## src/rtl/fetch_buffer.sv

```systemverilog
// fetch_buffer: instruction prefetch FIFO between the F and D stages.
// Holds DEPTH {pc, instr} pairs in a circular array with valid/ready on both
// sides. in_ready depends only on occupancy, so it can drive the PC enable
// without a combinational path from the D-stage stall. flush empties the queue
// on a redirect. Head outputs read out as zeros (a nop) while the queue is empty.
module fetch_buffer #(
    parameter int DEPTH = 4,
    parameter int AW    = 2
) (
    input  logic          clk,
    input  logic          reset,
    input  logic          in_valid,
    output logic          in_ready,
    input  logic [31:0]   in_pc,
    input  logic [31:0]   in_instr,
    output logic          out_valid,
    input  logic          out_ready,
    output logic [31:0]   out_pc,
    output logic [31:0]   out_pc8,
    output logic [31:0]   out_instr,
    input  logic          flush,
    output logic [AW:0]   count
);

    typedef struct packed {
        logic [31:0] pc;
        logic [31:0] instr;
    } fb_entry_t;

    localparam logic [AW:0]   CNT_FULL = (AW+1)'(DEPTH);
    localparam logic [AW:0]   CNT_ZERO = '0;
    localparam logic [AW:0]   CNT_ONE  = (AW+1)'(1);
    localparam logic [AW-1:0] PTR_ONE  = AW'(1);

    fb_entry_t       mem [DEPTH];
    logic [AW-1:0]   wr_ptr;
    logic [AW-1:0]   rd_ptr;
    logic [AW:0]     cnt_q;
    logic            push;
    logic            pop;
    fb_entry_t       head;

    // Handshake: readiness comes from occupancy alone.
    always_comb begin
        in_ready  = (cnt_q != CNT_FULL);
        out_valid = (cnt_q != CNT_ZERO);
        push      = in_valid & in_ready;
        pop       = out_valid & out_ready;
    end

    // Entry storage; contents need no reset because count gates visibility.
    always_ff @(posedge clk) begin
        if (push && !flush)
            mem[wr_ptr] <= '{pc: in_pc, instr: in_instr};
    end

    // Pointers and occupancy; flush overrides any same-cycle push or pop.
    always_ff @(posedge clk or negedge reset) begin
        if (!reset) begin
            wr_ptr <= '0;
            rd_ptr <= '0;
            cnt_q  <= '0;
        end else if (flush) begin
            wr_ptr <= '0;
            rd_ptr <= '0;
            cnt_q  <= '0;
        end else begin
            if (push)
                wr_ptr <= wr_ptr + PTR_ONE;
            if (pop)
                rd_ptr <= rd_ptr + PTR_ONE;
            case ({push, pop})
                2'b10:   cnt_q <= cnt_q + CNT_ONE;
                2'b01:   cnt_q <= cnt_q - CNT_ONE;
                default: cnt_q <= cnt_q;
            endcase
        end
    end

    // Head read, masked to a nop at pc 0 when empty; link value wraps mod 2^32.
    always_comb begin
        head      = mem[rd_ptr];
        out_pc    = out_valid ? head.pc    : 32'h0;
        out_instr = out_valid ? head.instr : 32'h0;
        out_pc8   = out_pc + 32'd8;
        count     = cnt_q;
    end

endmodule

```

## config.mk

```make
export PLATFORM = ihp-sg13g2
export DESIGN_NAME = fetch_buffer
export DESIGN_NICKNAME = d
export VERILOG_FILES = /design/src/rtl/fetch_buffer.sv
export SDC_FILE = /design/constraint.sdc
export NUM_CORES = 1
export LEC_CHECK = 0
export BUFFER_PORTS_ARGS = -buffer_cell sg13g2_buf_2
export CAP_MARGIN = 20
export CORE_AREA = 30 30 288 291
export DETAILED_ROUTE_END_ITERATION = 6
export DIE_AREA = 0 0 318 321
export HOLD_SLACK_MARGIN = 0.1
export PLACE_DENSITY = 0.58
export SLEW_MARGIN = 20
export SYNTH_ARGS = -nofsm -noshare
export SYNTH_HDL_FRONTEND = slang
export SYNTH_SLANG_ARGS = --single-unit
```

## constraint.sdc

```tcl
create_clock -name clk -period 1.9 [get_ports clk]
set_input_delay 0 -clock clk [delete_from_list [all_inputs] [get_ports clk]]
set_output_delay 0 -clock clk [all_outputs]
set_load 0.02 [all_outputs]
```

Word level (Yosys, flattened, before mapping) --
Memories as Yosys holds them, arrays and structs flattened. Index checks and enable logic that the tools add are counted.
Operators by class: bitwise gates (word level) 2, add/subtract/negate cells 5, equality and inequality tests 3, mux-type cells 10, reduce and logical (&&, ||, !) cells 6
Operator list (number):
- two-way mux 32 bit | 2
- adder 32 x 4 -> 32 bit (second input constant) | 1
- two-way mux 2 bit | 4
- case mux 3 bit (2 select lines) | 1
- nonzero test 3 bit | 2
- adder 2 x 1 -> 2 bit (second input constant) | 2
- nonzero test 2 bit | 2
- adder 3 x 1 -> 3 bit (second input constant) | 1
- two-way mux 3 bit | 1
- inequality test 3 bit (second input constant) | 1
- subtractor 3 x 1 -> 3 bit (second input constant) | 1
- bitwise AND 1 bit | 2
- equality test 2 x 1 -> 1 bit (second input constant) | 1
- equality test 2 bit (second input constant) | 1
- two-way mux 1 bit | 2
- logical AND 1 bit | 1
- logical NOT 1 bit | 1
Storage, ports and cells: bits in registers 7, bits in writable memories 256, input bits 69, logic and storage cells 30, memories kept 1, output and inout bits 101
Memory list:
- mem | depth 4, bits a word 64, read ports 1, clocked after memory_dff 0, write ports 1, RTL line 35 | fb_entry_t mem [DEPTH];

Depth between registers and ports, before layout --
Gate-level depths: netlist of the first run.
depth after elaboration 5, depth in mapped cells 11, gate-level depth less buffers 7

Worst setup path before layout of the first run --
Ideal clock, no wire load.
path type flip-flop to output port, from register cnt_q[1], in the netlist count[1], to output port out_pc8[20], data required time 1.900 ns, data arrival time 1.500 ns, path buffers 4, cell stages (with the launch flop) 12, slack 0.400 ns, cells stage by stage dfrbpq_1 -> buf_4 -> nor3_2 -> inv_1 -> buf_8 -> and2_1 -> and3_1 -> buf_2 -> nand4_1 -> buf_4 -> nor4_2 -> xor2_1
Between the ends: longest elaborated chain between the ends 3
RTL lines:
- from (decl) | RTL line 38 | logic [AW:0] cnt_q;
- from (signal assigned) | RTL line 73 | 2'b10: cnt_q <= cnt_q + CNT_ONE;
- from (signal assigned) | RTL line 74 | 2'b01: cnt_q <= cnt_q - CNT_ONE;
- from (signal assigned) | RTL line 75 | default: cnt_q <= cnt_q;
- nonzero test 3 bit | RTL line 46 | out_valid = (cnt_q != CNT_ZERO);
- two-way mux 32 bit | RTL line 83 | out_pc = out_valid ? head.pc : 32'h0;
- net out_pc[11] | RTL line 18 | output logic [31:0] out_pc,
- adder 32 x 4 -> 32 bit | RTL line 85 | out_pc8 = out_pc + 32'd8;
- to (decl) | RTL line 19 | output logic [31:0] out_pc8,
The timed path passes the listed nets, and every way through them passes these cells.

Final worst setup path of the first run --
from register rd_ptr[0], to output port out_pc8[24]
Between the ends: longest elaborated chain between the ends 3
RTL lines:
- from (decl) | RTL line 37 | logic [AW-1:0] rd_ptr;
- from (signal assigned) | RTL line 71 | rd_ptr <= rd_ptr + PTR_ONE;
- memory read (4 x 64 bit)
- two-way mux 32 bit | RTL line 83
- adder 32 x 4 -> 32 bit | RTL line 85
Every way passes these cells.

==> results.cfg, run 1 <==
[route]
routedWlPerCell_um = 31.6
ant_nets = 0
vias = 8149
drt-initial-drc-count = 228
dr.pass1.iters = 4
viasPerCell = 5.51
drc = 0
drt_wl_total_mm = 46.8

[timing]
drv_fanout = 0
slew-limit-headroom_pct = 82.2
worst_slack_ns = 0.0962
setup_viol = 0
grt_setup_unrepaired = true
post-route-period-util_pct = 94.9
fin_crit_ns = 1.80
fin_setup_tns_ns = 0
max_freq_mhz = 554
finClkSkew_ns = 0.00895
hold_viol_final = 0
worst_pin_slew_ns = 0.447
drv_slew = 0

[cts]
cts_tree = done
clk_path_buf_depth = 3
clk_pin_slew_ns = 0.03
clock-sinks = 263
cts_max_level = 3
insertion_delay_ns = 0.31
clock-root-buffer = buf_8
cts_buffers = 42

[synthesis]
yosysWarnings = 1
synthCells = 875
synth_area_um2 = 23000
ys_types = 34
syn_avg_cell_area_um2 = 26.3
ys_ff_latch = 263
seq_area_frac_synth_pct = 56.1

[pwr]
combPwrFrac_pct = 15.4
power.share.switching_pct = 18.7
p_int_mw = 14.4
power.leakage_nw = 2490
switchingPower_mw = 3.33
power_density_nw_per_um2 = 589
clockPowerShare_pct = 28.7
p_seq_share_pct = 55.9
max-vdd-ir-drop_mv = 15.4

[floorplan]
taps = 0
die_w_um = 318
core_region_area_um2 = 66300
start_util_pct = 34.7
die_area_um2 = 102000
fp.dieH_um = 321
placementRows = 68
io_pins = 170

[status]
status = finished, final reports clean

[global_route]
grt_max_degree = 9
grt_pass1_vias = 9195
grt_overflow = 0
antenna_found_initial = 0
grt_pass1_wl_mm = 69.4
track_usage_pct = 5.89

[layout]
postLayoutCoreUtil_pct = 45.5
final_cells = 1480
layout_commonest_cell = dfrbpq_1
synthToLayoutAreaGrowth_pct = 31.3
drive_above_1_share_pct = 19.9
final_cell_mix = dfrbpq_1, mux2_1, tiehi
fill_cells = 3708
antenna_cells = 0
nets = 1543

[worst_hold_path]
hp-class = in -> reg

[place]
dp.cells = 1329
pre_cts_ws_ns = 0.000746
port_buffers = 169
post-dp-hpwl_mm = 35.6
gp_congestion = 0.556

[worst_setup_path]
critPathLaunchType = flip-flop
crit_fanout = 8
critPathArrivalTime_ns = 1.80
crit_required_ns = 1.90
criticalPathCategory = reg -> out
crit_path_end_kind = output port

[job]
cap_violations = 0
[final timing paths]
check / from / to / slack, ns / depth (start not counted)
max in group asynchronous: reset / rd_ptr[0]$_DFFE_PN0P_ / 1.55 / 2
min in group asynchronous: reset / rd_ptr[1]$_DFFE_PN0P_ / 0.32 / 2
setup reg to reg: count[1]$_DFFE_PN0P_ / mem[0][0]$_DFFE_PP_ / 0.20 / 7
setup / recovery: rd_ptr[0]$_DFFE_PN0P_ / out_pc8[24] / 0.1 / 9
hold reg to reg: mem[2][5]$_DFFE_PP_ / mem[2][5]$_DFFE_PP_ / 0.31 / 1
hold / removal: flush / count[0]$_DFFE_PN0P_ / 0.24 / 3
[power groups by stage]
stage | clock network, mW | registers, mW | logic [mW]
global placement | 0 | 10.0 | 2.57
floorplan | 0 | 9.79 | 1.94
global route | 5.38 | 10.1 | 2.99
finish | 5.10 | 9.93 | 2.75
CTS | 5.19 | 9.95 | 2.74
detailed placement | 0 | 10.0 | 2.59
[cell type report]
class,instances,area [µm²],area share [%]
Clock inverter,1,5.44,0.0180
Tie cell,256,1860,6.16
Multi-Input combinational cell,529,9370,31.0
Sequential cell,263,12900,42.7
Inverter,13,76.2,0.253
Clock buffer,49,2030,6.72
Timing Repair Buffer,369,3960,13.1
[stage by stage]
step           hold slack [ns]  total power, mW  cell area, µm²
2_1_floorplan           0.0970             11.7           24800
3_3_place_gp             0.169             12.6           26400
3_5_place_dp             0.173             12.6           26400
4_1_cts                  0.202             17.9           29900
5_1_grt                  0.199             18.4           30200
6_report                 0.243             17.8           30200
[layer usage]
layer,GRT usage (%),routed length (µm),part of all wire (%),vias up
Metal1,-,-,-,4405
Metal2,13.2,23600,50,3678
Metal3,10.6,22900,49,66
Metal4,0,274,0.59,0
Metal5,0,0,0,-
[synth_stat cells]
cell      count  area (µm²)
nor2b_1       3        27.2
buf_16        2        90.7
nor3_2        1        16.3
buf_4        10         145
and2_1       64         581
buf_2        36         327
mux2_1      256        4640
nand2b_1      3        27.2
nand2_2       1        10.9
nor4_1       11         120
xnor2_1       7         102
mux4_1       67        2550
buf_8         4        94.3
and3_1        2        25.4
or4_1         3        43.5
nor2_1       22         160
tiehi         1        7.26
nor3_1        4        36.3
buf_1        17         123
nand4_1       8        87.1
nor2_2        1        10.9
xor2_1       21         305
and4_1        1        14.5
nand3_1      12         109
o21ai_1       5        45.4
inv_1        13        70.8
nor4_2        1        21.8
a21oi_1       8        72.6
nand2_1      22         160
or2_1         2        18.1
dfrbpq_1    263       12900
a22oi_1       1        10.8
or3_1         2        25.4
nand3b_1      1        12.7
[sequential cells by signal, indices dropped and copies added (netlist names)]
| signal | count |
|---|---|
| rd_ptr | 2 |
| mem | 256 |
| wr_ptr | 2 |
| count | 3 |
[what timing repair did]
| action | 4_1_cts | 5_1_grt |
|---|---|---|
| endpoints found under the setup margin | 55 | 49 |
| gates resized for setup | 25 | 34 |
| hold buffers | 70 | 0 |
| endpoints found under the hold margin | 270 | 0 |
| setup buffers | 17 | 14 |
| pin swaps | 6 | 26 |
[critical path: stages, from the launching register on]
cell      delay, ns
dfrbpq_2       0.20
buf_16         0.09
buf_16         0.08
mux4_1         0.26
and3_2         0.20
nand4_1        0.12
buf_2          0.13
or4_1          0.20
a22oi_1        0.08
buf_2          0.13
[cell families after synthesis]
logic type	Yosys count	synth area share (%)
flip-flops	263	56.1
other	1	0.0316
AND/OR/NAND/NOR	164	6.55
multiplexers	323	31.3
XOR/XNOR	28	1.77
AO/OA/AOI/OAI	14	0.560
buffers and inverters	82	3.70
Power figures use the tool's default switching activity.
==> run 2: changes to the inputs <==
clock period = 2.2 ns   (was 1.9 ns; I/O delays follow)
==> run 2 against run 1 <==
Sequential power shrank 13%. Cell count decreased by 1.7%. Sequential cell count unchanged. Largest cell class unchanged. Largest power group unchanged. Highest routed layer is now Metal5.
==> results.cfg, run 2 (same netlist as run 1, synthesis figures left out) <==
[status]
status = finished, final reports clean

[global_route]
track_usage_pct = 5.89
grt_pass1_wl_mm = 69.8
grt_overflow = 0
grt_max_degree = 9
grt_pass1_vias = 9302
antenna_found_initial = 0

[timing]
drv_slew = 0
post-route-period-util_pct = 92.6
hold_viol_final = 0
slew-limit-headroom_pct = 81.3
fin_crit_ns = 2.04
drv_fanout = 0
worst_slack_ns = 0.163
max_freq_mhz = 491
worst_pin_slew_ns = 0.469
fin_setup_tns_ns = 0
finClkSkew_ns = 0.00662
setup_viol = 0

[cts]
cts_max_level = 3
cts_tree = done
clock-sinks = 263
clk_path_buf_depth = 3
clock-root-buffer = buf_8
cts_buffers = 42
clk_pin_slew_ns = 0.03
insertion_delay_ns = 0.31

[floorplan]
placementRows = 68
die_w_um = 318
io_pins = 170
fp.dieH_um = 321
die_area_um2 = 102000
taps = 0
start_util_pct = 34.7
core_region_area_um2 = 66300

[worst_setup_path]
crit_path_end_kind = output port
crit_required_ns = 2.20
criticalPathCategory = reg -> out
regToRegSetupSlack_ns = 0.30
critPathLaunchType = flip-flop
critPathArrivalTime_ns = 2.04
r2r-start = count[0]$_DFFE_PN0P_
crit_fanout = 8
r2r_cells = 10
worstReg2RegEnd = count[0]$_DFFE_PN0P_

[place]
gp_congestion = 0.553
pre_cts_ws_ns = 0.296
post-dp-hpwl_mm = 36.2
port_buffers = 169

[route]
dr.pass1.iters = 4
ant_nets = 0
drc = 0
viasPerCell = 5.60
drt-initial-drc-count = 273
routedWlPerCell_um = 32.0
drt_wl_total_mm = 46.5
vias = 8153

[pwr]
max-vdd-ir-drop_mv = 3.81
power.leakage_nw = 2500
power_density_nw_per_um2 = 516
finalPower_mw = 15.3

[layout]
nets = 1518
final_cell_mix = dfrbpq_1, mux2_1, tiehi
regMostFlops = mem
synthToLayoutAreaGrowth_pct = 29.1
fill_cells = 3775
antenna_cells = 0
drive_above_1_share_pct = 17.5
multiInputGateArea_um2 = 9250
layout_commonest_cell = dfrbpq_1
largest_reg_flops = 256
postLayoutCoreUtil_pct = 44.8
regArea_um2 = 12900

[worst_hold_path]
hold_start = flush
holdPathStages = 3
min_to = wr_ptr[1]$_DFFE_PN0P_
hp-class = in -> reg

[job]
cap_violations = 0
-- run 2: cell type report --
class	instances	area share [%]
Sequential cell	263	43.4
Tie cell	256	6.26
Clock buffer	49	6.83
Clock inverter	1	0.0183
Inverter	13	0.239
Multi-Input combinational cell	529	31.2
Timing Repair Buffer	344	12.0
-- run 2: how the worst max path moves through the flow --
stage	to	slack, ns	startpoint	cells after the start
final	out_pc8[31]	0.16	rd_ptr[0]$_DFFE_PN0P_	9
after global routing	out_pc8[30]	-0.01	rd_ptr[0]$_DFFE_PN0P_	10
after CTS	out_instr[1]	0.003	rd_ptr[0]$_DFFE_PN0P_	8
after detailed placement	out_pc8[18]	0.30	rd_ptr[1]$_DFFE_PN0P_	9
after global placement	out_pc8[22]	0.32	rd_ptr[1]$_DFFE_PN0P_	8
after floorplan	out_pc8[20]	0.70	count[1]$_DFFE_PN0P_	11
-- run 2: report_power, final --
part           total, mW  internal [mW]  switching, mW
registers           8.59           8.13          0.454
logic               2.31           1.36          0.950
clock network       4.40           2.93           1.46
-- run 2: stage by stage --
step,cell area [µm²],hold WS (ns),instances
6_report,29700,0.225,1455
5_1_grt,29700,0.192,1455
4_1_cts,29600,0.188,1447
3_5_place_dp,26300,0.167,1322
3_3_place_gp,26300,0.159,1322
2_1_floorplan,24800,0.0970,1130
-- run 2: repair_timing --
action	in CTS	in global routing
gates resized for setup	1	5
hold buffers	71	0
setup endpoints to repair	14	32
pin swaps	2	4
setup buffers	4	8
endpoints found under the hold margin	270	0
-- run 2: layer usage --
layer / routed length, µm / part of all wire, % / vias up / track usage, %
Metal3: 22800 / 49 / 55 / 10.6
Metal2: 23500 / 50 / 3746 / 13.2
Metal5: 2 / 0.0043 / - / 0
Metal4: 313 / 0.67 / 2 / 0.0291
Metal1: - / - / 4350 / -
-- run 2: critical path, cell delays in order (launching register included) --
cell      delay, ns
dfrbpq_1       0.27
buf_8          0.15
buf_4          0.16
buf_4          0.18
mux4_1         0.20
and4_1         0.19
nand3_1        0.10
nor4_1         0.19
xor2_1         0.15
buf_2          0.12
==> run 3: changes to the inputs <==
CELL_PAD_IN_SITES_DETAIL_PLACEMENT = 0   (was default)
CELL_PAD_IN_SITES_GLOBAL_PLACEMENT = 1   (was default)
PLACE_DENSITY = 0.65   (was 0.58)
==> run 3 against run 2 <==
Register-to-register slack better by 0.16 ns. Maximum frequency up 0.61%. Global-route usage increased by 0.091 points. Core utilization down 0.21 points. Setup slack improved by 0.012 ns. Clock power is essentially flat. Design area down 0.46%. Via count shrank 0.70%. Cell count down 0.82%.
==> results.cfg, run 3 (same netlist as run 1, synthesis figures left out) <==
[worst_hold_path]
hp-class = in -> reg
holdPathStages = 3

[route]
viasPerCell = 5.61
wl_metal4_um = 493
dr_wl_metal3_mm = 22.9
vias = 8096
routedWlPerCell_um = 32.8
dr.pass1.iters = 4
drt-initial-drc-count = 246
ant_nets = 0
drc = 0
wl_metal2_mm = 23.8
drt_wl_total_mm = 47.3

[floorplan]
core_region_area_um2 = 66300
fp.dieH_um = 321
taps = 0
start_util_pct = 34.7
die_area_um2 = 102000
die_w_um = 318
io_pins = 170
placementRows = 68

[layout]
nets = 1506
layout_commonest_cell = dfrbpq_1
regMostFlops = mem
largest_reg_flops = 256
fill_cells = 3776
final_cells = 1443
synthToLayoutAreaGrowth_pct = 28.5
final_cell_mix = dfrbpq_1, mux2_1, tiehi
antenna_cells = 0
drive_above_1_share_pct = 17.3

[place]
pre_cts_ws_ns = 0.207
dp.cells = 1318
gp_congestion = 0.548
post-dp-hpwl_mm = 37.0
port_buffers = 169

[timing]
drv_fanout = 0
finClkSkew_ns = 0.00628
setup_viol = 0
grt_setup_unrepaired = false
hold_viol_final = 0
hold_slack_ns = 0.276
fin_crit_ns = 2.03
fin_setup_tns_ns = 0
slew-limit-headroom_pct = 81.9
max_freq_mhz = 494
worst_slack_ns = 0.175
post-route-period-util_pct = 92.1
worst_pin_slew_ns = 0.453
drv_slew = 0

[global_route]
grt_max_degree = 9
antenna_found_initial = 0
grt_pass1_wl_mm = 70.0
grt_overflow = 0
track_usage_pct = 5.98
grt_pass1_vias = 9196

[pwr]
max-vdd-ir-drop_mv = 10.4
power.leakage_nw = 2510
finalPower_mw = 15.3
power_density_nw_per_um2 = 518

[cts]
cts_max_level = 3
cts_tree = done
insertion_delay_ns = 0.31
clk_pin_slew_ns = 0.03
clock-root-buffer = buf_8
clock-sinks = 263
clk_path_buf_depth = 3
cts_buffers = 42

[worst_setup_path]
critPathArrivalTime_ns = 2.03
critPathLaunchType = flip-flop
criticalPathCategory = reg -> out
crit_path_end_kind = output port
crit_fanout = 8
r2r_cells = 7
crit_required_ns = 2.20

[job]
cap_violations = 0

[status]
status = finished, final reports clean
## run 3: final cells by class
| type | count | area (µm²) | area share (%) |
|---|---|---|---|
| Clock inverter | 1 | 5.44 | 0.0184 |
| Inverter | 13 | 70.8 | 0.240 |
| Sequential cell | 263 | 12900 | 43.6 |
| Clock buffer | 49 | 2030 | 6.86 |
| Timing Repair Buffer | 332 | 3440 | 11.7 |
| Tie cell | 256 | 1860 | 6.29 |
| Multi-Input combinational cell | 529 | 9240 | 31.3 |
## run 3: stage by stage
| stage | utilization (%) | area (µm²) |
|---|---|---|
| 2_1_floorplan | - | 24800 |
| 3_3_place_gp | 39.7 | 26300 |
| 3_5_place_dp | 39.7 | 26300 |
| 4_1_cts | 44.5 | 29500 |
| 5_1_grt | 44.6 | 29500 |
| 6_report | 44.6 | 29500 |
## run 3: power by group
part           internal, mW  switching, mW
logic                  1.35          0.940
registers              8.13          0.464
clock network          2.93           1.46
## run 3: final timing paths
path                                             from               endpoint  slack (ns)
worst max-delay path            rd_ptr[0]$_DFFE_PN0P_            out_pc8[31]        0.17
max in group asynchronous                       reset  wr_ptr[1]$_DFFE_PN0P_        1.86
worst min register to register   mem[3][32]$_DFFE_PP_   mem[3][32]$_DFFE_PP_        0.31
min in group asynchronous                       reset  rd_ptr[0]$_DFFE_PN0P_        0.31
worst min-delay path                      in_instr[8]    mem[0][8]$_DFFE_PP_        0.28
worst max register to register   count[1]$_DFFE_PN0P_   mem[2][45]$_DFFE_PP_        0.46
## run 3: repair_timing
item,in CTS,in global routing
cloned,0,0
endpoints found under the setup margin,16,29
setup buffers,2,5
hold endpoints to repair,270,0
hold buffers,68,0
pin swaps,2,1
resized for setup,2,4
## run 3: critical path: stages, from the launching register on
cell and delay (ns):
dfrbpq_2 0.28, buf_4 0.16, buf_2 0.15, mux4_1 0.18, and2_1 0.16, and4_1 0.19, nand3_1 0.10, nor4_1 0.21
xor2_1 0.16, buf_2 0.12
## run 3: metal layers
| metal | global-route usage (%) | vias up | part of all wire [%] |
|---|---|---|---|
| Metal1 | - | 4327 | - |
| Metal2 | 13.5 | 3714 | 50 |
| Metal3 | 10.6 | 55 | 49 |
| Metal4 | 0.0500 | 0 | 1.0 |
| Metal5 | 0 | - | 0 |
